## src/rtl/aes_gcm_pkg.sv

```systemverilog
// Shared types and constants for the GCM stream decrypt slice.
// Counter constants, state encoding and the 128-bit block type.
package aes_gcm_pkg;

   typedef logic [127:0] block_t;

   typedef enum logic [1:0] {
      ST_IDLE,
      ST_STREAM,
      ST_TAG,
      ST_DONE
   } state_t;

   localparam logic [31:0] CTR_INIT = 32'd2;
   localparam logic [31:0] TAG_CTR  = 32'd1;

endpackage

```

## src/rtl/aes_gcm_stream_decrypt_if.sv

```systemverilog
// Ciphertext-in / plaintext-out valid/ready stream bundle.
// slave is the decryptor's view, master is the producer/consumer side.
interface aes_gcm_stream_decrypt_if #(
   parameter int DATA_W = 32
);
   logic [DATA_W-1:0] ct_data;
   logic              ct_valid;
   logic              ct_ready;
   logic [DATA_W-1:0] pt_data;
   logic              pt_valid;
   logic              pt_last;
   logic              pt_ready;

   modport slave (
      input  ct_data, ct_valid, pt_ready,
      output ct_ready, pt_data, pt_valid, pt_last
   );

   modport master (
      output ct_data, ct_valid, pt_ready,
      input  ct_ready, pt_data, pt_valid, pt_last
   );
endinterface

```

## src/rtl/gcm_tag_accum.sv

```systemverilog
// Running tag accumulator: rotate-left-by-one then xor in each
// ciphertext word, zero-extended to a full block.
module gcm_tag_accum
   import aes_gcm_pkg::*;
#(
   parameter int DATA_W = 32
) (
   input  logic              clk,
   input  logic              reset_n,
   input  logic              clear,
   input  logic              update,
   input  logic [DATA_W-1:0] data,
   output block_t            acc
);

   always_ff @(posedge clk or negedge reset_n) begin
      if (!reset_n) begin
         acc <= '0;
      end else if (clear) begin
         acc <= '0;
      end else if (update) begin
         acc <= {acc[126:0], acc[127]} ^ block_t'(data);
      end
   end

endmodule

```

## src/rtl/aes_gcm_stream_decrypt.sv

```systemverilog
// Streaming GCM-style decryptor: counter keystream xor, tag accumulate,
// tag compare, idle-timeout abort.
module aes_gcm_stream_decrypt
   import aes_gcm_pkg::*;
#(
   parameter int DATA_W       = 32,
   parameter int LEN_W        = 16,
   parameter int IDLE_TIMEOUT = 100
) (
   input  logic             clk,
   input  logic             reset_n,
   input  logic [255:0]     key,
   input  logic [95:0]      iv,
   input  logic             start,
   input  logic [LEN_W-1:0] msg_len,
   input  block_t           tag_in,
   output logic             busy,
   output logic             auth_done,
   output logic             auth_ok,
   output logic             error,
   aes_gcm_stream_decrypt_if.slave strm
);

   state_t           state, state_nx;
   logic [255:0]     key_q;
   logic [95:0]      iv_q;
   logic [LEN_W-1:0] len_q;
   block_t           tag_q;
   logic [31:0]      idx;
   logic [31:0]      idle_cnt;
   logic             ok_q, err_q;
   logic             start_ok, xfer, last_w, timeout;
   block_t           j_blk, ks_blk, acc, tag_calc;

   assign start_ok = start && (state == ST_IDLE);
   assign xfer     = strm.ct_valid && strm.ct_ready;
   assign last_w   = idx == (32'(len_q) - 32'd1);
   assign timeout  = (state == ST_STREAM) && !strm.ct_valid &&
                     (idle_cnt == 32'(IDLE_TIMEOUT - 1));

   // Counter field wraps on its own 32 bits, never touching iv.
   assign j_blk    = {iv_q, CTR_INIT + idx};
   assign ks_blk   = key_q[127:0] ^ j_blk;
   assign tag_calc = acc ^ key_q[255:128] ^ {iv_q, TAG_CTR};

   gcm_tag_accum #(
      .DATA_W (DATA_W)
   ) u_acc (
      .clk     (clk),
      .reset_n (reset_n),
      .clear   (start_ok),
      .update  (xfer),
      .data    (strm.ct_data),
      .acc     (acc)
   );

   always_ff @(posedge clk or negedge reset_n) begin
      if (!reset_n) state <= ST_IDLE;
      else          state <= state_nx;
   end

   always_comb begin
      state_nx = state;
      unique case (state)
         ST_IDLE:
            if (start)
               state_nx = (msg_len == '0) ? ST_TAG : ST_STREAM;
         ST_STREAM:
            if (xfer && last_w) state_nx = ST_TAG;
            else if (timeout)   state_nx = ST_DONE;
         ST_TAG:  state_nx = ST_DONE;
         ST_DONE: state_nx = ST_IDLE;
         default: state_nx = ST_IDLE;
      endcase
   end

   always_comb begin
      busy          = state != ST_IDLE;
      auth_done     = state == ST_DONE;
      auth_ok       = auth_done && ok_q;
      error         = auth_done && err_q;
      strm.ct_ready = (state == ST_STREAM) &&
                      (!strm.pt_valid || strm.pt_ready);
   end

   always_ff @(posedge clk or negedge reset_n) begin
      if (!reset_n) begin
         key_q         <= '0;
         iv_q          <= '0;
         len_q         <= '0;
         tag_q         <= '0;
         idx           <= '0;
         idle_cnt      <= '0;
         ok_q          <= 1'b0;
         err_q         <= 1'b0;
         strm.pt_data  <= '0;
         strm.pt_valid <= 1'b0;
         strm.pt_last  <= 1'b0;
      end else begin
         if (start_ok) begin
            key_q    <= key;
            iv_q     <= iv;
            len_q    <= msg_len;
            idx      <= '0;
            idle_cnt <= '0;
            ok_q     <= 1'b0;
            err_q    <= 1'b0;
         end
         if (state == ST_STREAM)
            idle_cnt <= strm.ct_valid ? '0 : idle_cnt + 32'd1;
         if (xfer) begin
            idx          <= idx + 32'd1;
            strm.pt_data <= strm.ct_data ^ ks_blk[DATA_W-1:0];
            strm.pt_last <= last_w;
         end
         if (xfer)               strm.pt_valid <= 1'b1;
         else if (strm.pt_ready) strm.pt_valid <= 1'b0;
         if (timeout) begin
            ok_q  <= 1'b0;
            err_q <= 1'b1;
         end
         if ((state_nx == ST_TAG) && (state != ST_TAG))
            tag_q <= tag_in;
         if (state == ST_TAG)
            ok_q <= tag_calc == tag_q;
      end
   end

endmodule
```

## src/flat_wrapper.sv

```systemverilog
// flat-port wrapper written by rule: the top's interface ports become plain ports
module aes_gcm_stream_decrypt_flat import aes_gcm_pkg::*;
#(
   parameter int DATA_W       = 32,
   parameter int LEN_W        = 16,
   parameter int IDLE_TIMEOUT = 100
)
  (clk, reset_n, key, iv, start, msg_len, tag_in, busy, auth_done, auth_ok, error, strm_ct_data, strm_ct_valid, strm_pt_ready, strm_ct_ready, strm_pt_data, strm_pt_valid, strm_pt_last);
  aes_gcm_stream_decrypt_if #(.DATA_W(DATA_W)) strm_i ();
  input  logic clk;
  input  logic reset_n;
  input  logic [255:0] key;
  input  logic [95:0] iv;
  input  logic start;
  input  logic [LEN_W-1:0] msg_len;
  input  block_t tag_in;
  output logic busy;
  output logic auth_done;
  output logic auth_ok;
  output logic error;
  input wire logic [$bits(strm_i.ct_data)-1:0] strm_ct_data;
  input wire logic [$bits(strm_i.ct_valid)-1:0] strm_ct_valid;
  input wire logic [$bits(strm_i.pt_ready)-1:0] strm_pt_ready;
  output wire logic [$bits(strm_i.ct_ready)-1:0] strm_ct_ready;
  output wire logic [$bits(strm_i.pt_data)-1:0] strm_pt_data;
  output wire logic [$bits(strm_i.pt_valid)-1:0] strm_pt_valid;
  output wire logic [$bits(strm_i.pt_last)-1:0] strm_pt_last;
  assign strm_i.ct_data = strm_ct_data;
  assign strm_i.ct_valid = strm_ct_valid;
  assign strm_i.pt_ready = strm_pt_ready;
  assign strm_ct_ready = strm_i.ct_ready;
  assign strm_pt_data = strm_i.pt_data;
  assign strm_pt_valid = strm_i.pt_valid;
  assign strm_pt_last = strm_i.pt_last;
  aes_gcm_stream_decrypt #(.DATA_W(DATA_W), .LEN_W(LEN_W), .IDLE_TIMEOUT(IDLE_TIMEOUT)) u_core (.clk(clk), .reset_n(reset_n), .key(key), .iv(iv), .start(start), .msg_len(msg_len), .tag_in(tag_in), .busy(busy), .auth_done(auth_done), .auth_ok(auth_ok), .error(error), .strm(strm_i));
endmodule
```

## config.mk

```make
export PLATFORM = asap7
export DESIGN_NAME = aes_gcm_stream_decrypt_flat
export DESIGN_NICKNAME = d
export VERILOG_FILES = /design/src/rtl/aes_gcm_pkg.sv /design/src/rtl/aes_gcm_stream_decrypt_if.sv /design/src/rtl/gcm_tag_accum.sv /design/src/rtl/aes_gcm_stream_decrypt.sv /design/src/flat_wrapper.sv
export SDC_FILE = /design/constraint.sdc
export NUM_CORES = 1
export LEC_CHECK = 0
export BUFFER_PORTS_ARGS = -buffer_cell BUFx2_ASAP7_75t_R
export CORE_UTILIZATION = 30
export CORNER = BC
export DETAILED_ROUTE_END_ITERATION = 16
export PLACE_DENSITY = 0.49
export SLEW_MARGIN = 30
export SYNTH_ARGS = -nofsm -noshare
export SYNTH_HDL_FRONTEND = slang
export SYNTH_SLANG_ARGS = --single-unit
```

## constraint.sdc

```tcl
# times in ps, capacitances in fF
create_clock -name clk -period 600 [get_ports clk]
set_clock_uncertainty 10 [all_clocks]
set_input_delay 60 -clock clk [delete_from_list [all_inputs] [get_ports clk]]
set_output_delay 60 -clock clk [all_outputs]
set_load 2 [all_outputs]
```

==> impl_metrics.toml, run 1 <==
[drt]
vias_per_cell = 6.85
dr.pass1.iters = 4
drc = 0
wl_um = 15100
wl_per_cell_um = 2.73
vias = 37900
ant_nets = 0
drtIter0Drc = 928

[die]
ios = 572
coreArea_sq_um = 1690
die_h_um = 43.2
dieArea_sq_um = 1860
rows = 152
start_util = 0.301
die_w_um = 43.2

[power]
peakVddDrop_mv = 3.26
power.total_w = 0.00496
p_leak_nw = 346
p_per_area_nw_per_um2 = 7490

[final_layout]
finalCoreUtilization = 0.392
n_antenna_cell = 0
drive_gt1_frac = 0.489
ff_latch_area_sq_um = 239
nNetsFinal = 5659
synthToLayoutAreaGrowth_pct = 30.1
n_fill_cell = 8320
multiInputGateArea_sq_um = 241

[setup_path]
cpMaxStageDelayCell = "DFFASRHQNx1"
path_cells = "AND4x2, AND4x1, XNOR2x2, AND4x1, AND5x2, AOI21x1, BUFx6f, BUFx16f, OA21x2, BUFx2"
crit_top_cell = "AND4x1"
r2r_cells = 10
cp.arrival_ps = 523
crit_type = "reg2reg"
critPathMaxFanout = 68
endpoint_kind = "register"
start_kind = "register"
required_ps = 660
slowest_delay_ps = 61

[cts]
cts_tree = "done"
clock-sinks = 630
cts_buffer_depth = 3
numCtsBuffers = 39
path_clk_slew_ps = 15
clkLatencyLatePin_ps = 81
cts_setup_buffers = 0
holdBufCountCts = 902
post_cts_resize_count = 0
htree_levels = 2
clockRootBuffer = "BUFx8"

[synth]
ys_types = 45
synthTopCellsByCount = "DFFASRHQNx1, AO21x1, NOR2x1"
synth_seq_cells = 630
ys_top_cells_by_area = "DFFASRHQNx1, XNOR2x2, AO211x2"
synth_top_flop_cell = "DFFASRHQNx1"
synth_top_area_cell = "DFFASRHQNx1"
ys_async_sr_fraction = 1.00
synth.most_common_cell = "DFFASRHQNx1"
ys_warn_count = 1
ys_seq_area_frac = 0.470
syn_inst = 3114
avgSynthCellArea_sq_um = 0.163
synth_area_sq_um = 509
synth_top_area_share = 0.470

[placement]
place.gp.congestion = 0.563
preCtsSetupSlack_ps = 179
dp_hpwl_um = 11000
port_buffers = 475

[hold_path]
min_path_cells = 4
hp-class = "in2reg"

[timing]
rsz0062_at_grt = "no"
finalSetupViolations = 0
hold_slack_ps = 7.05
fin_ws_ps = 137
fmax_ghz = 2.16
fin_crit_sh = 0.772
slew_viol_final = 0
worstMarginPinSlew_ps = 247
relSlewSlack = 0.229
fin_tns_setup_ps = 0
hold_violations = 0
period_minus_slack_ps = 463

[outcome]
status = "finished, final reports clean"

[run]
maxCapViolations = 0

[grt]
grt_pass1_wl_um = 21400
grt_overflow_total = 0
grt.total_usage = 0.0946
grt_max_degree = 119
grt_pass1_vias = 33900
critical path, delay by kind of cell (launching register included):
| kind | cells | cell delay, ps |
|---|---|---|
| xor gates and xnor gates | 1 | 22 |
| and+or+nand+nor | 4 | 157 |
| buffers and inverters | 3 | 66 |
| DFF | 1 | 61 |
| AOI/OAI and AO/OA | 2 | 63 |
metrics by stage:
stage,cell area (sq um),cells
2_1_floorplan,536,3743
3_3_place_gp,569,4436
3_5_place_dp,569,4436
4_1_cts,651,5406
5_1_grt,662,5534
6_report,662,5534
cell type report:
cell class              count  share of cell area
inverters                 260              0.0172
flip-flops and latches    630               0.361
clock inverters            11             0.00189
well taps                 381              0.0168
repair buffers           1541               0.175
tie cells                 630              0.0416
clock buffers              57              0.0223
multi-input cells        2024               0.364
where the power goes:
group | switching (W) | total, W | internal [W] | leakage, nW
logic | 0.000738 | 0.00180 | 0.00107 | 256
clock network | 0.000611 | 0.00131 | 0.000699 | 15.3
registers | 0.000238 | 0.00185 | 0.00161 | 73.9
total | 0.00159 | 0.00496 | 0.00337 | 346
state kept, by name, indices dropped and copies added (netlist names):
| signal | flops |
|---|---|
| u_core.err_q | 1 |
| u_core.idle_cnt | 32 |
| u_core.idx | 32 |
| u_core.iv_q | 96 |
| u_core.key_q | 160 |
| u_core.len_q | 16 |
| u_core.ok_q | 1 |
| u_core.state | 2 |
| u_core.strm.pt_data | 32 |
| u_core.strm.pt_last | 1 |
| u_core.strm.pt_valid | 1 |
| u_core.tag_q | 128 |
| u_core.u_acc.acc | 128 |
layer usage:
| layer | GRT usage | wire [um] | share of wire | up-vias |
|---|---|---|---|---|
| M3 | 0.188 | 7150 | 0.47 | 1770 |
| M4 | 0.0250 | 1180 | 0.078 | 365 |
| M5 | 0.0237 | 628 | 0.042 | 10 |
| M6 | 0 | 3 | 0.00020 | 4 |
| M1 | - | - | - | 13800 |
| M7 | 0 | 0 | 0 | - |
| M2 | 0.228 | 6150 | 0.41 | 21900 |
cells in the final DEF, fill, tap and decap left out, types with 133 or more instances in the layout:
cell,instances
BUFx2,1502
DFFASRHQNx1,630
TIEHIx1,630
AO21x1,317
NOR2x1,316
XNOR2x2,290
INVx1,259
OA21x2,169
NAND2x1,150
XOR2x2,133
path summary, 6_finish.rpt:
check | slack (ps) | start | endpoint
worst max-delay path | 137 | u_core.len_q[0]$_DFFE_PN0P_ | u_core.tag_q[82]$_DFFE_PN0P_
min in group asynchronous | 13 | reset_n | u_core.idle_cnt[8]$_DFFE_PN0P_
worst min-delay path | 7 | strm_ct_data[1] | u_core.u_acc.acc[1]$_DFFE_PN0P_
worst max register to register | 137 | u_core.len_q[0]$_DFFE_PN0P_ | u_core.tag_q[82]$_DFFE_PN0P_
worst min register to register | 33 | u_core.strm.pt_data[11]$_DFFE_PN0P_ | u_core.strm.pt_data[11]$_DFFE_PN0P_
max in group asynchronous | 362 | reset_n | u_core.iv_q[60]$_DFFE_PN0P_
kinds of logic (layout without fill, tap and decap cells):
kind of cell	count (synthesis)	in the layout	share of synthesized area
compound gates	856	856	0.206
xor+xnor	424	424	0.134
buf+inv	459	1869	0.0568
flops	630	630	0.470
other cells	1	630	0.0000860
simple gates	744	744	0.134
(Power assumes the default switching activity.)
==> inputs of run 2 (changes only) <==
- PLACE_DENSITY: 0.49 -> 0.51
- clock period: 600 -> 380 ps (I/O delays scaled with it)
==> run 2 against run 1 <==
  * Core utilization grew 3.1 points
  * Fmax rose by 24%
  * Total power increased by 62%
  * Clock power rose by 54%
  * Worst hold slack lost 3.5 ps
  * Sequential share of layout area down 2.6 points
  * Global-route usage up 0.12 points
  * Setup slack worse by 130 ps
  * Sequential cell count is the same
  * Final area increased by 7.8%
  * Routed wire length increased by 6.3%
  * Largest cell class unchanged
==> impl_metrics.toml, run 2 (synthesis results as in run 1) <==
[timing]
worstMarginPinSlew_ps = 213
hold_violations = 0
slew_viol_final = 0
fmax_ghz = 2.67
fin_tns_setup_ps = 0
fin_crit_sh = 0.986
period_minus_slack_ps = 375
finalSetupViolations = 0
relSlewSlack = 0.335

[final_layout]
n_fill_cell = 8108
drive_gt1_frac = 0.550
largest_reg_flops = 160
final_common_cell = "BUFx2"
reg.largest.list = "u_core.key_q x160, u_core.tag_q x128, u_core.u_acc.acc x128"
most-common-layout-cells = "BUFx2, DFFASRHQNx1, TIEHIx1, AO21x1, NOR2x1"
multiInputGateArea_sq_um = 241
finalCoreUtilization = 0.423
n_antenna_cell = 0
ff_latch_area_sq_um = 239
synthToLayoutAreaGrowth_pct = 40.3
top_register = "u_core.key_q"
nNetsFinal = 6359

[power]
swShare = 0.323
clkPwrFrac = 0.252
switchingPower_w = 0.00260
power_frac_seq = 0.361
power.total_w = 0.00804
p_int_w = 0.00544
combPwrFrac = 0.387
p_per_area_nw_per_um2 = 11300
peakVddDrop_mv = 5.18
p_leak_nw = 380

[placement]
dp_hpwl_um = 11200
port_buffers = 475
place.gp.congestion = 0.589

[drt]
dr.pass1.iters = 4
vias = 41600
ant_nets = 0
drtIter0Drc = 893
vias_per_cell = 6.67
wl_um = 16100
drc = 0
wl_per_cell_um = 2.58

[setup_path]
cp.arrival_ps = 425
r2r_cells = 10
cp_top_family = "simple AND/OR/NAND/NOR gates"
endpoint_kind = "register"
crit_type = "reg2reg"
worstReg2RegEnd = "u_core.tag_q[116]$_DFFE_PN0P_"
critPathMaxFanout = 23
slowest_delay_ps = 52
path_cells = "AND4x1, AND4x2, AND5x1, OR4x1, AND5x2, BUFx6f, BUFx6f, AO211x2, OA21x2, BUFx2"
crit_top_cell = "BUFx6f"
path_buf_inv = 3
required_ps = 430
start_kind = "register"
cpMaxStageDelayCell = "DFFASRHQNx1"
r2r-start = "u_core.len_q[6]$_DFFE_PN0P_"
r2r_slack_ps = 5

[run]
maxCapViolations = 0

[hold_path]
hp-class = "in2reg"
worstHoldEndpoint = "u_core.tag_q[95]$_DFFE_PN0P_"
hold_path.startpoint = "tag_in[95]"
min_path_cells = 5

[die]
dieArea_sq_um = 1860
rows = 152
coreArea_sq_um = 1690
die_h_um = 43.2
die_w_um = 43.2
start_util = 0.301
ios = 572

[grt]
grt_overflow_total = 0
grt.total_usage = 0.0957
grt_max_degree = 102
grt_pass1_vias = 33900
grt_pass1_wl_um = 21500

[cts]
clkLatencyLatePin_ps = 79
cts_tree = "done"
clock-sinks = 630
htree_levels = 2
clockRootBuffer = "BUFx8"
numCtsBuffers = 39
path_clk_slew_ps = 15
cts_buffer_depth = 3

[outcome]
status = "finished, final reports clean"
run 2: per-layer routing:
layer	GRT usage	wire length (um)
M6	0	3
M7	0	0
M3	0.185	7870
M2	0.231	6300
M5	0.0281	510
M4	0.0268	1360
run 2: through the flow:
step | cells | cell area [sq um] | worst slack [ps] | hold slack, ps
global route | 6234 | 714 | -0.763 | -0.698
finish | 6234 | 714 | 5.18 | 3.57
CTS | 5451 | 655 | 10.4 | -42.4
floorplan | 3743 | 536 | 69.0 | 11.1
global placement | 4474 | 573 | 33.7 | 29.4
detailed placement | 4474 | 573 | 31.4 | 30.1
run 2: area by class of cell:
class                           instances  area share
Clock buffer                           54      0.0195
Tie cell                              630      0.0386
Inverter                              260      0.0160
Clock inverter                         14     0.00274
Multi-Input combinational cell       2024       0.338
Timing Repair Buffer                 2241       0.235
Sequential cell                       630       0.335
Tap cell                              381      0.0156
run 2: worst reg2reg max path: stages (launching register included):
cell and delay, ps:
DFFASRHQNx1 52, AND4x1 46, AND4x2 43, AND5x1 33, OR4x1 16, AND5x2 37
BUFx6f 24, BUFx6f 34, AO211x2 34, OA21x2 15, BUFx2 12
run 2: power by group through the flow:
| stage | sequential, W | clock [W] | combinational [W] |
|---|---|---|---|
| global route | 0.00293 | 0.00212 | 0.00323 |
| finish | 0.00290 | 0.00202 | 0.00311 |
| CTS | 0.00291 | 0.00205 | 0.00286 |
| global placement | 0.00295 | 0 | 0.00257 |
| floorplan | 0.00288 | 0 | 0.00203 |
| detailed placement | 0.00295 | 0 | 0.00258 |
run 2: worst max path at each step:
stage	to	from	cells after the start
floorplan	u_core.tag_q[10]$_DFFE_PN0P_	u_core.len_q[4]$_DFFE_PN0P_	10
global placement	u_core.tag_q[65]$_DFFE_PN0P_	u_core.len_q[2]$_DFFE_PN0P_	9
detailed placement	u_core.tag_q[65]$_DFFE_PN0P_	u_core.len_q[2]$_DFFE_PN0P_	9
CTS	u_core.tag_q[116]$_DFFE_PN0P_	u_core.len_q[2]$_DFFE_PN0P_	10
global route	u_core.tag_q[107]$_DFFE_PN0P_	u_core.len_q[2]$_DFFE_PN0P_	11
finish	u_core.tag_q[116]$_DFFE_PN0P_	u_core.len_q[6]$_DFFE_PN0P_	10
run 2: repair_timing:
action / 4_1_cts / 5_1_grt
hold buffers: 909 / 776
setup buffers: 0 / 2
setup endpoints to repair: 0 / 3
endpoints found under the hold margin: 503 / 442
gates resized for setup: 0 / 0
==> inputs of run 3 (changes only) <==
- CTS_BUF_LIST: not set -> BUFx4_ASAP7_75t_R BUFx8_ASAP7_75t_R
- GPL_ROUTABILITY_DRIVEN: not set -> 0
==> run 3 against run 2 <==
  * Register-to-register slack gained 2 ps
  * Non-clock buffer count up 6
  * Clock-buffer cell count up 76
  * Sequential power is essentially flat
  * Largest power group unchanged
==> impl_metrics.toml, run 3 (synthesis results as in run 1) <==
[die]
ios = 572
die_h_um = 43.2
rows = 152
dieArea_sq_um = 1860
coreArea_sq_um = 1690
start_util = 0.301
die_w_um = 43.2

[final_layout]
most-common-layout-cells = "BUFx2, DFFASRHQNx1, TIEHIx1, AO21x1, NOR2x1"
largest_reg_flops = 160
finalCoreUtilization = 0.427
stdcell_count = 6322
drive_gt1_frac = 0.556
synthToLayoutAreaGrowth_pct = 41.6
top_register = "u_core.key_q"
reg.largest.list = "u_core.key_q x160, u_core.tag_q x128, u_core.u_acc.acc x128"
final_common_cell = "BUFx2"
nNetsFinal = 6409
n_antenna_cell = 0

[outcome]
status = "finished, final reports clean"

[grt]
grt_pass1_wl_um = 21800
grt_pass1_vias = 34400
grt_overflow_total = 0
grt.total_usage = 0.0974
grt_max_degree = 102

[cts]
cts_tree = "done"
path_clk_slew_ps = 12
clkLatencyLatePin_ps = 77
cts_buffer_depth = 3
numCtsBuffers = 83
cts_setup_buffers = 0
clock-sinks = 630
clockRootBuffer = "BUFx8"
htree_levels = 3

[power]
p_int_w = 0.00581
switchingPower_w = 0.00263
power_frac_seq = 0.345
p_leak_nw = 384
clkPwrFrac = 0.286
swShare = 0.311
peakVddDrop_mv = 3.87
combPwrFrac = 0.369
p_per_area_nw_per_um2 = 11700

[timing]
hold_violations = 0
fin_crit_sh = 0.980
slew_viol_final = 0
hold_slack_ps = 5.76
fin_tns_setup_ps = 0
worstMarginPinSlew_ps = 236
fmax_ghz = 2.69
finalSetupViolations = 0
period_minus_slack_ps = 372
rsz0062_at_grt = "no"
relSlewSlack = 0.264

[drt]
wl_per_cell_um = 2.57
dr.pass1.iters = 4
wl_um = 16300
vias_per_cell = 6.65
ant_nets = 0
vias = 42000
drtIter0Drc = 916
drc = 0

[placement]
placed_cells = 4474
port_buffers = 475
dp_hpwl_um = 11200

[run]
maxCapViolations = 0

[setup_path]
endpoint_kind = "register"
cp.arrival_ps = 422
crit_type = "reg2reg"
critPathMaxFanout = 23
required_ps = 429
start_kind = "register"

[hold_path]
hp-class = "in2reg"
[run 3: power by group through the flow]
stage / Combinational (W) / Clock, W / Sequential, W
floorplan: 0.00203 / 0 / 0.00288
finish: 0.00312 / 0.00241 / 0.00291
global placement: 0.00257 / 0 / 0.00295
detailed placement: 0.00258 / 0 / 0.00295
CTS: 0.00287 / 0.00244 / 0.00291
global route: 0.00323 / 0.00253 / 0.00293
[run 3: worst max-delay path, stage by stage (launching register included)]
cell and delay [ps]:
DFFASRHQNx1 53, AND4x2 47, AND4x2 40, AND5x1 31
OR4x1 17, AND5x2 37, BUFx6f 22, BUFx6f 26
AO211x2 26, OA21x2 15, BUFx2 12
[run 3: cell type report]
type	instances	area (sq um)
fillers	8086	968
clock inverters	20	1.60
multi-input cells	2024	241
clock buffers	130	20.8
well taps	381	11.1
tie cells	630	27.6
repair buffers	2247	168
flip-flops and latches	630	239
inverters	260	11.4
[run 3: layer usage]
layer / track usage / wire [um]
M2: 0.233 / 6420
M3: 0.186 / 7870
M4: 0.0294 / 1410
M5: 0.0314 / 560
M6: 0 / 0
M7: 0 / 0
[run 3: final timing paths]
path | start | end | slack (ps) | cells after the start
worst max-delay path | u_core.len_q[2]$_DFFE_PN0P_ | u_core.tag_q[65]$_DFFE_PN0P_ | 8 | 10
worst min register to register | u_core.strm.pt_data[11]$_DFFE_PN0P_ | u_core.strm.pt_data[11]$_DFFE_PN0P_ | 30 | 1
worst max register to register | u_core.len_q[2]$_DFFE_PN0P_ | u_core.tag_q[65]$_DFFE_PN0P_ | 8 | 10
worst min-delay path | tag_in[109] | u_core.tag_q[109]$_DFFE_PN0P_ | 6 | 5
min in group asynchronous | reset_n | u_core.key_q[233]$_DFFE_PN0P_ | 16 | 5
max in group asynchronous | reset_n | u_core.strm.pt_data[28]$_DFFE_PN0P_ | 276 | 6
[run 3: stage by stage]
step                instance area (sq um)  power [W]  setup slack, ps
floorplan                             536    0.00492             69.0
global placement                      573    0.00552             33.7
detailed placement                    573    0.00553             31.4
CTS                                   663    0.00822             14.1
global route                          720    0.00870             1.62
finish                                720    0.00844             7.57
[run 3: what timing repair did]
| item | in CTS | in global routing |
|---|---|---|
| resized for setup | 0 | 0 |
| hold buffers | 928 | 766 |
| setup endpoints to repair | 0 | 0 |
| endpoints found under the hold margin | 502 | 441 |
